==> src/rtl/ctrl_unit.sv <==
// Instruction-sequencing control unit: fetch/decode/execute FSM driving the ALU, register file, DRAM and PC.
// Optional build macro SINGLE_STEP_EN adds a step input that gates every new fetch on a rising edge of step.
module ctrl_unit #(
    parameter int IW   = 8,
    parameter int RSEL = 4
) (
    input  logic            clk,
    input  logic            RST,
    input  logic [IW-1:0]   instr_in,
    input  logic            z_flag,
`ifdef SINGLE_STEP_EN
    input  logic            step,
`endif
    output logic            iram_rd,
    output logic            pc_inc,
    output logic            pc_load,
    output logic [3:0]      ALU_OP,
    output logic [RSEL-1:0] a_sel,
    output logic [RSEL-1:0] b_sel,
    output logic            b_imm,
    output logic            wr_en,
    output logic [RSEL-1:0] wr_sel,
    output logic            wr_src,
    output logic            dram_rd,
    output logic            dram_wr,
    output logic [IW-1:0]   imm_out,
    output logic            done
);

`ifdef SINGLE_STEP_EN
    typedef enum logic [2:0] {FETCH, FETCH_W, DECODE, IMM_W, EXEC, MEM_W, HALT, STEP_WAIT} state_t;
    localparam state_t RESUME = STEP_WAIT;
    logic step_q;
`else
    typedef enum logic [2:0] {FETCH, FETCH_W, DECODE, IMM_W, EXEC, MEM_W, HALT} state_t;
    localparam state_t RESUME = FETCH;
`endif

    state_t          state;
    logic [IW-1:0]   ir;
    logic [3:0]      op;
    logic [3:0]      in_op;
    logic [RSEL-1:0] n;

    assign op    = ir[IW-1 -: 4];
    assign in_op = instr_in[IW-1 -: 4];
    assign n     = ir[RSEL-1:0];

    function automatic logic two_byte(input logic [3:0] o);
        return (o == 4'h2) || (o == 4'h3) || (o == 4'h6) || (o == 4'h7) ||
               (o == 4'hD) || (o == 4'hE);
    endfunction

    function automatic logic [3:0] alu_code(input logic [3:0] o);
        logic [3:0] c;
        c = 4'h0;
        if (o >= 4'h1 && o <= 4'h9) c = o;
        else if (o == 4'hA)         c = 4'h9;
        return c;
    endfunction

    // Jump decision uses z_flag as seen during EXEC itself
    assign pc_load = (state == EXEC) &&
                     (((op == 4'hD) && z_flag) || ((op == 4'hE) && !z_flag));

    // EXEC-cycle bus/strobe pattern, registered on the edge entering EXEC
    logic [RSEL-1:0] ex_a, ex_b, ex_wsel;
    logic            ex_bimm, ex_wr, ex_drd, ex_dwr;

    always_comb begin
        ex_a = '0; ex_b = '0; ex_wsel = '0;
        ex_bimm = 1'b0; ex_wr = 1'b0; ex_drd = 1'b0; ex_dwr = 1'b0;
        case (op)
            4'h1:                   begin ex_a = n; ex_wsel = n; ex_wr = 1'b1; end
            4'h2, 4'h3, 4'h6, 4'h7: begin ex_bimm = 1'b1; ex_wr = 1'b1; end
            4'h4, 4'h5, 4'h8:       begin ex_b = n; ex_wr = 1'b1; end
            4'h9:                   begin ex_a = n; ex_wr = 1'b1; end
            4'hA:                   begin ex_wsel = n; ex_wr = 1'b1; end
            4'hB:                   begin ex_a = n; ex_drd = 1'b1; end
            4'hC:                   begin ex_a = n; ex_dwr = 1'b1; end
            default: ;
        endcase
    end

    // Outputs are registered for the state being entered, so each strobe is high during its own state
    always_ff @(posedge clk) begin
        if (RST) begin
            state   <= FETCH;
            ir      <= '0;
            imm_out <= '0;
            ALU_OP  <= 4'h0;
            iram_rd <= 1'b0;
            pc_inc  <= 1'b0;
            wr_en   <= 1'b0;
            dram_rd <= 1'b0;
            dram_wr <= 1'b0;
            a_sel   <= '0;
            b_sel   <= '0;
            b_imm   <= 1'b0;
            wr_sel  <= '0;
            wr_src  <= 1'b0;
            done    <= 1'b0;
`ifdef SINGLE_STEP_EN
            step_q  <= 1'b0;
`endif
        end else begin
            iram_rd <= 1'b0;
            pc_inc  <= 1'b0;
            wr_en   <= 1'b0;
            dram_rd <= 1'b0;
            dram_wr <= 1'b0;
            a_sel   <= '0;
            b_sel   <= '0;
            b_imm   <= 1'b0;
            wr_sel  <= '0;
            wr_src  <= 1'b0;
`ifdef SINGLE_STEP_EN
            step_q  <= step;
`endif
            case (state)
                // The FETCH left by reset is quiet; the read strobe issues on the first edge after RST drops
                FETCH: begin
                    if (!iram_rd) iram_rd <= 1'b1;
                    else begin
                        state  <= FETCH_W;
                        pc_inc <= 1'b1;
                    end
                end
                // ALU_OP is loaded here so it is already valid throughout DECODE
                FETCH_W: begin
                    ir      <= instr_in;
                    ALU_OP  <= alu_code(in_op);
                    iram_rd <= two_byte(in_op);
                    state   <= DECODE;
                end
                DECODE: begin
                    if (two_byte(op)) begin
                        state  <= IMM_W;
                        pc_inc <= 1'b1;
                    end else begin
                        state   <= EXEC;
                        a_sel   <= ex_a;
                        b_sel   <= ex_b;
                        b_imm   <= ex_bimm;
                        wr_en   <= ex_wr;
                        wr_sel  <= ex_wsel;
                        dram_rd <= ex_drd;
                        dram_wr <= ex_dwr;
                    end
                end
                IMM_W: begin
                    imm_out <= instr_in;
                    state   <= EXEC;
                    a_sel   <= ex_a;
                    b_sel   <= ex_b;
                    b_imm   <= ex_bimm;
                    wr_en   <= ex_wr;
                    wr_sel  <= ex_wsel;
                    dram_rd <= ex_drd;
                    dram_wr <= ex_dwr;
                end
                EXEC: begin
                    ALU_OP <= 4'h0;
                    if (op == 4'hB) begin
                        state  <= MEM_W;
                        wr_en  <= 1'b1;
                        wr_src <= 1'b1;
                    end else if (op == 4'hF) begin
                        state <= HALT;
                        done  <= 1'b1;
                    end else begin
                        state   <= RESUME;
                        iram_rd <= (RESUME == FETCH);
                    end
                end
                MEM_W: begin
                    state   <= RESUME;
                    iram_rd <= (RESUME == FETCH);
                end
`ifdef SINGLE_STEP_EN
                STEP_WAIT: begin
                    if (step && !step_q) begin
                        state   <= FETCH;
                        iram_rd <= 1'b1;
                    end
                end
`endif
                default: state <= HALT;
            endcase
        end
    end

endmodule
==> config.mk <==
export PLATFORM = asap7
export DESIGN_NAME = ctrl_unit
export DESIGN_NICKNAME = d
export VERILOG_FILES = /design/src/rtl/ctrl_unit.sv
export SDC_FILE = /design/constraint.sdc
export NUM_CORES = 1
export LEC_CHECK = 0
export ABC_CLOCK_PERIOD_IN_PS = 215
export BUFFER_PORTS_ARGS = -buffer_cell BUFx2_ASAP7_75t_R
export CORE_ASPECT_RATIO = 1.75
export CORE_MARGIN = 1
export CORE_UTILIZATION = 55
export CORNER = BC
export CTS_BUF_LIST = BUFx8_ASAP7_75t_R
export CTS_CLUSTER_DIAMETER = 50
export DETAILED_ROUTE_END_ITERATION = 10
export GPL_TIMING_DRIVEN = 0
export PLACE_DENSITY = 0.92
export RECOVER_POWER = 25
export SLEW_MARGIN = 20
export SYNTH_ARGS = -nofsm -noshare
export SYNTH_HDL_FRONTEND = slang
export SYNTH_SLANG_ARGS = --single-unit
==> constraint.sdc <==
# times in ps, capacitances in fF
create_clock -name clk -period 215 [get_ports clk]
set_clock_uncertainty 10 [all_clocks]
set_input_delay 43 -clock clk [delete_from_list [all_inputs] [get_ports clk]]
set_output_delay 43 -clock clk [all_outputs]
set_load 5 [all_outputs]
==> impl_metrics.toml, run 1 <==
[drt]
first_iter_violations = 60
wl_per_cell_um = 1.42
avgViaCountPerCell = 5.65
ant_nets = 0
drt_pre_antenna_iters = 4
drc_errors = 0
finalWirelength_um = 507
vias = 2016

[power]
leakage_nw = 23.6
switching_share_pct = 34.6
p_sw_mw = 0.366
power_density_nw_per_um2 = 29800
vdd_ir_drop_max_mv = 13.6
p_int_mw = 0.692
power_frac_clock_pct = 21.1
combPwrFrac_pct = 40.8
seqPwrFrac_pct = 38.1

[global_route]
grt_pass1_wl_um = 823
grt_max_degree = 15
gr-total-overflow = 0
first_global_vias = 1906
track_usage_pct = 7.27

[synth]
ys_ff_latch = 43
seq_area_frac_synth_pct = 44.1
synth_simple_gate_area_share_pct = 25.6
syn_area_um2 = 28.5
syn_nets = 242
netlist_instances = 231
synth-warning-count = 1
yosysUniqueCellTypes = 25
synth_xor_area_share_pct = 0.564
synth_comb_area_leader = "simple AND/OR/NAND/NOR gates"
synth_compound_area_share_pct = 16.8
syn_area_per_cell_um2 = 0.123
synthAdderAreaFrac_pct = 0
synthFlopType = "DFFHQNx1"
synth_async_sr_flop_share_pct = 0

[sta]
hold_viol_final = 0
tightest_slew_ps = 34.9
period_minus_slack_ps = 211
period_share_pct = 97.9
slew_headroom_pct = 89.1
drv_slew = 0
rsz0062_at_grt = "no"
fmax_ghz = 4.75
hold_ws_ps = 8.53
finalSetupTns_ps = 0
setup_viol = 0

[cells_and_area]
final_cell_mix = "INVx1, BUFx2, DFFHQNx1"
drive_gt1_share_pct = 43.3
diodes = 0
nNetsFinal = 299
final_common_cell = "INVx1"
area_growth_pct = 24.8

[placed_design]
numPortBuffers = 42
gp_congestion = 0.524
dp_hpwl_um = 380

[clock_network]
cts_root_buf = "BUFx8"
clk_path_buf_depth = 2
clk_pin_slew_ps = 13
clock_sinks = 43
cts_made_buffers = 5
h-tree-depth = 2
clock_latency_ps = 37
cts_tree = "done"

[worst_setup_path]
path_class = "reg -> out"
cpPeakStageDelay_ps = 38
worstPathRequired_ps = 162
cpMaxStageDelayCell = "DFFHQNx1"
crit_path_start_kind = "register"
cp.arrival_ps = 158
crit_chain = "BUFx6f -> INVx4 -> AND3x1 -> OA211x2 -> BUFx4f"
path_max_fanout = 8
worst_setup_path_end_kind = "primary output"

[die]
start_util_pct = 57.4
core_area_um2 = 49.6
fp.dieH_um = 11.5
rows = 34
die_area_um2 = 85.6
num_io_pins = 44
die_w_um = 7.44

[run_status]
outcome = "complete, no violations"

[run]
drv_cap = 0

[worst_hold_path]
worstHoldPathType = "in -> reg"
-- registers in the layout, summed over array words and instances, names as in the netlist --
signal,count
b_imm,1
b_sel,4
iram_rd,1
wr_en,1
wr_src,1
dram_rd,1
wr_sel,4
state,3
a_sel,4
dram_wr,1
ir,8
ALU_OP,4
imm_out,8
done,1
pc_inc,1
-- per-layer routing --
metal  wire, um  part of all wire, %  GRT usage [%]  vias up
M1            -                    -              -      853
M2          161                   32           13.3     1021
M3          285                   56           16.3      115
M4           35                  6.9           2.16       27
M5           24                  4.7           3.23        0
M6            0                    0              0        0
M7            0                    0              0        -
-- path summary, 6_finish.rpt --
| check | start | endpoint | slack [ps] | cells after the start |
|---|---|---|---|---|
| worst max-delay path | ir[5] | pc_load | 4 | 5 |
| worst min-delay path | RST | done | 9 | 2 |
| worst max register to register | state[1] | imm_out[5] | 27 | 6 |
| worst min register to register | done | done | 27 | 1 |
-- metrics by stage --
stage | power [mW] | utilization, % | instances | setup WS, ps | instance area, um^2
after CTS | 1.04 | 70.6 | 351 | 0.126 | 35.0
after detailed placement | 0.805 | 67.6 | 341 | 24.4 | 33.5
final | 1.06 | 71.7 | 357 | 4.47 | 35.5
after floorplan | 0.753 | - | 231 | 43.8 | 28.5
after global placement | 0.801 | 67.6 | 341 | 26.4 | 33.5
after global routing | 1.08 | 71.7 | 357 | 0.768 | 35.5
-- layout make-up --
type / instances / area (um^2)
plain buffers: 14 / 1.46
clock buffers: 5 / 0.875
clock inverters: 3 / 0.233
fillers: 246 / 14.0
inverters: 50 / 2.27
multi-input cells: 123 / 12.3
flip-flops and latches: 43 / 12.5
well taps: 68 / 1.98
repair buffers: 51 / 3.89
-- cell usage after synthesis, types with 2 or more instances --
master | count | area share (%)
AND2x2 | 6 | 1.8
AND3x1 | 16 | 4.9
AND4x2 | 2 | 0.82
AO21x1 | 5 | 1.5
AOI21x1 | 5 | 2.0
BUFx2 | 4 | 1.0
BUFx3 | 7 | 2.2
BUFx6f | 4 | 2.0
DFFHQNx1 | 43 | 44
INVx1 | 48 | 7.4
INVx2 | 2 | 0.41
NAND2x1 | 20 | 6.1
NOR2x1 | 16 | 4.9
OA211x2 | 26 | 11
OA21x2 | 4 | 1.4
OR2x2 | 5 | 1.5
OR3x1 | 8 | 2.5
OR4x1 | 2 | 0.72
OR4x2 | 2 | 0.82
-- critical path, delay by kind of cell, from the launching register on --
kind / cells / cell delay, ps
buffers and inverters: 3 / 42
flip-flops: 1 / 38
AO/OA/AOI/OAI: 1 / 20
AND/OR/NAND/NOR: 1 / 18
-- power groups by stage --
stage	clock [mW]	combinational (mW)	sequential, mW
detailed placement	0	0.393	0.412
floorplan	0	0.343	0.410
global route	0.232	0.446	0.405
CTS	0.225	0.410	0.403
finish	0.223	0.432	0.404
global placement	0	0.390	0.411
-- cells by family (layout without fill, tap and decap cells) --
kind of cell,count (synthesis),after routing
xor gates and xnor gates,1,1
DFF,43,43
AOI/OAI and AO/OA,42,42
buffers and inverters,65,123
and+or+nand+nor,80,80
-- timing repair --
item                       in CTS  in global routing
setup endpoints to repair       1                  1
setup buffers                   2                  7
gates resized for setup         6                  3
hold buffers                    0                  0
pin swaps                       2                  2
Note: power is estimated with default switching activity, not from simulation.
==> run 2: changes to the inputs <==
--- a/config.mk
+++ b/config.mk
@@ -5,7 +5,6 @@
 export SDC_FILE = /design/constraint.sdc
 export NUM_CORES = 1
 export LEC_CHECK = 0
-export ABC_CLOCK_PERIOD_IN_PS = 215
 export BUFFER_PORTS_ARGS = -buffer_cell BUFx2_ASAP7_75t_R
 export CORE_ASPECT_RATIO = 1.75
 export CORE_MARGIN = 1
@@ -17,6 +16,7 @@
 export GPL_TIMING_DRIVEN = 0
 export PLACE_DENSITY = 0.92
 export RECOVER_POWER = 25
+export REMOVE_ABC_BUFFERS = 1
 export SLEW_MARGIN = 20
 export SYNTH_ARGS = -nofsm -noshare
 export SYNTH_HDL_FRONTEND = slang
==> impl_metrics.toml, run 2 (synthesized netlist as in run 1, its figures left out) <==
[run_status]
outcome = "complete, no violations"

[worst_setup_path]
worstPathRequired_ps = 162
worst_setup_path_end_kind = "primary output"
path_class = "reg -> out"
crit_path_start = "state[1]"
r2r-start = "ir[4]"
crit_path_start_kind = "register"
path_max_fanout = 3
cp.arrival_ps = 158

[sta]
rsz0062_at_grt = "no"
fmax_ghz = 4.73
period_share_pct = 98.3
slew_headroom_pct = 69.1
hold_viol_final = 0
period_minus_slack_ps = 211
layout_setup_ws_ps = 3.66
setup_viol = 0
drv_slew = 0
hold_ws_ps = 11.7
tightest_slew_ps = 98.9

[drt]
ant_nets = 0
route.m3.wl_um = 272
wl_per_cell_um = 1.42
wl_m4_um = 42
drc_errors = 0
drt_pre_antenna_iters = 4
first_iter_violations = 86
vias = 1984
wl_m2_um = 156
finalWirelength_um = 490
avgViaCountPerCell = 5.75

[run]
drv_cap = 0

[placed_design]
dp_hpwl_um = 359
post-place-ws_ps = -4.11
gp_congestion = 0.510
numPortBuffers = 43

[clock_network]
cts_tree = "done"
clk_pin_slew_ps = 14
cts_made_buffers = 5
clock_latency_ps = 37
clock_sinks = 43
ctsHoldBuffers = 0
clk_path_buf_depth = 2
cts_root_buf = "BUFx8"
h-tree-depth = 2

[die]
fp.dieH_um = 11.5
start_util_pct = 57.4
rows = 34
num_io_pins = 44
die_area_um2 = 85.6
core_area_um2 = 49.6
die_w_um = 7.44

[worst_hold_path]
hold_start = "RST"
worstHoldPathType = "in -> reg"

[cells_and_area]
fillCellCount = 248
diodes = 0
nNetsFinal = 287
top_regs = "imm_out: 8 flops, ir: 8 flops"
drive_gt1_share_pct = 43.3
area_growth_pct = 20.5
final_cell_mix = "INVx1, BUFx2, DFFHQNx1"
final_common_cell = "INVx1"

[power]
vdd_ir_drop_max_mv = 16.2
power_density_nw_per_um2 = 30100
leakage_nw = 22.0

[global_route]
gr-total-overflow = 0
first_global_vias = 1807
track_usage_pct = 7.05
grt_max_degree = 22
grt_pass1_wl_um = 790
==> run 2: power by group <==
part / switching (mW) / total, mW / internal (mW)
combinational: 0.208 / 0.373 / 0.166
clock: 0.117 / 0.233 / 0.116
sequential: 0.0391 / 0.425 / 0.386
==> run 2: final timing paths <==
| kind | end | slack (ps) | cells past startpoint |
|---|---|---|---|
| hold reg to reg | done | 27 | 1 |
| setup reg to reg | state[1] | 16 | 6 |
| setup / recovery | pc_load | 4 | 4 |
| hold / removal | done | 12 | 2 |
==> run 2: metrics by stage <==
step           power (mW)  TNS, ps  std cells  instance area (um^2)  util, %
4_1_cts              1.02        0        344                  34.2     68.9
2_1_floorplan       0.709        0        216                  27.0        -
5_1_grt              1.06        0        345                  34.3     69.2
3_3_place_gp        0.755    -2.37        327                  32.1     64.7
6_report             1.03        0        345                  34.3     69.2
3_5_place_dp        0.761    -4.76        327                  32.1     64.7
==> run 2: worst max-delay path, stage by stage, from the launching register on <==
cell and delay [ps]:
DFFHQNx2 47, NAND2x2 14, NOR2x1 12, OA211x2 27
BUFx2 20
==> run 2: per-layer routing <==
layer / GRT usage (%) / part of all wire [%]
M7: 0 / 0
M5: 2.57 / 3.9
M2: 12.4 / 32
M3: 16.2 / 56
M4: 2.68 / 8.6
M6: 0 / 0
==> run 2: timing repair <==
item / CTS / global route
pin swaps: 1 / 0
endpoints found under the setup margin: 1 / 1
resized for setup: 8 / 1
setup buffers: 9 / 1
==> run 2: final cells by class <==
cell class | count | area, um^2 | share of cell area (%)
clock buffers | 5 | 0.875 | 2.55
clock inverters | 3 | 0.292 | 0.850
inverters | 50 | 2.23 | 6.50
multi-input cells | 123 | 12.3 | 35.8
flip-flops and latches | 43 | 12.6 | 36.8
well taps | 68 | 1.98 | 5.78
repair buffers | 53 | 4.01 | 11.7
==> run 3: changes to the inputs <==
--- a/config.mk
+++ b/config.mk
@@ -5,7 +5,6 @@
 export SDC_FILE = /design/constraint.sdc
 export NUM_CORES = 1
 export LEC_CHECK = 0
-export BUFFER_PORTS_ARGS = -buffer_cell BUFx2_ASAP7_75t_R
 export CORE_ASPECT_RATIO = 1.75
 export CORE_MARGIN = 1
 export CORE_UTILIZATION = 55
@@ -13,8 +12,9 @@
 export CTS_BUF_LIST = BUFx8_ASAP7_75t_R
 export CTS_CLUSTER_DIAMETER = 50
 export DETAILED_ROUTE_END_ITERATION = 10
+export DONT_BUFFER_PORTS = 1
 export GPL_TIMING_DRIVEN = 0
-export PLACE_DENSITY = 0.92
+export PLACE_DENSITY = 0.84
 export RECOVER_POWER = 25
 export REMOVE_ABC_BUFFERS = 1
 export SLEW_MARGIN = 20
==> constraint.sdc (replaced) <==
# times in ps, capacitances in fF
create_clock -name clk -period 215 [get_ports clk]
set_clock_uncertainty 10 [all_clocks]
set_input_delay 43 -clock clk [delete_from_list [all_inputs] [get_ports clk]]
set_output_delay 43 -clock clk [all_outputs]
set_load 10 [all_outputs]
==> impl_metrics.toml, run 3 (synthesized netlist as in run 1, its figures left out) <==
[run_status]
outcome = "complete, no violations"

[worst_setup_path]
worst_setup_path_end_kind = "primary output"
path_class = "reg -> out"
worstPathRequired_ps = 162
ff2ff_path_depth = 6
path_max_fanout = 5
cp.arrival_ps = 160
crit_path_start_kind = "register"

[sta]
rsz0062_at_grt = "yes"
layout_setup_ws_ps = 2.35
slew_headroom_pct = 68.5
hold_viol_final = 0
period_share_pct = 98.9
hold_ws_ps = 1.22
setup_viol = 0
drv_slew = 0
tightest_slew_ps = 101
fmax_ghz = 4.70
period_minus_slack_ps = 213

[power]
p_int_mw = 0.654
p_sw_mw = 0.375
combPwrFrac_pct = 36.6
switching_share_pct = 36.5
power_frac_clock_pct = 22.3
seqPwrFrac_pct = 41.1
power_density_nw_per_um2 = 32900
leakage_nw = 19.5
vdd_ir_drop_max_mv = 11.2

[die]
die_area_um2 = 85.6
die_w_um = 7.44
fp.dieH_um = 11.5
core_area_um2 = 49.6
rows = 34
num_io_pins = 44
start_util_pct = 57.4

[clock_network]
cts_tree = "done"
clk_pin_slew_ps = 13
clock_latency_ps = 37
clock_sinks = 43
cts_made_buffers = 5
clk_path_buf_depth = 2
h-tree-depth = 2
cts_root_buf = "BUFx8"

[global_route]
gr-total-overflow = 0
track_usage_pct = 6.62
first_global_vias = 1634
grt_max_degree = 22
grt_pass1_wl_um = 746

[drt]
wl_per_cell_um = 1.54
first_iter_violations = 59
finalWirelength_um = 468
vias = 1803
ant_nets = 0
avgViaCountPerCell = 5.93
drt_pre_antenna_iters = 3
drc_errors = 0

[run]
drv_cap = 0

[cells_and_area]
utilization_pct = 63.1
top_regs = "imm_out: 8 flops, ir: 8 flops"
final_common_cell = "INVx1"
final_cell_mix = "INVx1, DFFHQNx1, OA211x2"
diodes = 0
fin_cells = 304
final_area_um2 = 31.3
drive_gt1_share_pct = 33.1
area_growth_pct = 9.89
nNetsFinal = 246

[placed_design]
dp_hpwl_um = 326
numPortBuffers = 0
placed_area_um2 = 29.0
dp_cells = 284
gp_congestion = 0.509
post-place-ws_ps = 2.80

[worst_hold_path]
holdPathStages = 2
worstHoldPathType = "in -> reg"
## run 3: changes by cell type in the layout (fill, tap and decap cells not counted), sizes merged
cell	previous run	this run
BUF	58	17
## run 3: worst paths after layout
kind | end | startpoint | slack (ps)
worst max-delay path | pc_load | state[1] | 2
worst min-delay path | wr_en | RST | 1
worst min register to register | done | done | 27
worst max register to register | state[1] | ir[4] | 15
## run 3: final cells by class
cell class              instances  area [um^2]
fillers                       258         18.3
flip-flops and latches         43         12.6
multi-input cells             123         12.2
inverters                      50         2.23
well taps                      68         1.98
repair buffers                 12         1.04
clock buffers                   5        0.875
clock inverters                 3        0.292
## run 3: worst max-delay path, stage by stage (launching register included)
cell and delay [ps]:
DFFHQNx2 46, NAND2x2 17, NOR2x1 14, OA211x2 42
## run 3: power by group through the flow
stage          clock network [mW]  registers [mW]  logic [mW]
2_1_floorplan                   0           0.443       0.291
3_3_place_gp                    0           0.449       0.311
3_5_place_dp                    0           0.449       0.314
4_1_cts                     0.232           0.421       0.364
5_1_grt                     0.241           0.426       0.389
6_report                    0.230           0.424       0.377
## run 3: metal layers
layer | GRT usage, % | routed length, um
M2 | 12.4 | 153
M7 | 0 | 0
M4 | 3.01 | 42
M6 | 0 | 0
M3 | 14.2 | 250
M5 | 2.62 | 22
## run 3: timing repair
| action | 4_1_cts | 5_1_grt |
|---|---|---|
| gates resized for setup | 6 | 2 |
| cloned | 0 | 0 |
| hold buffers | 1 | 0 |
| endpoints found under the hold margin | 3 | 0 |
| pin swaps | 1 | 2 |
| endpoints found under the setup margin | 1 | 1 |
| setup buffers | 9 | 2 |
## run 3: per-stage QoR
stage                     setup TNS [ps]  power, mW
after floorplan                        0      0.734
after global placement                 0      0.759
after detailed placement               0      0.763
after CTS                              0       1.02
after global routing               -2.46       1.06
final                                  0       1.03
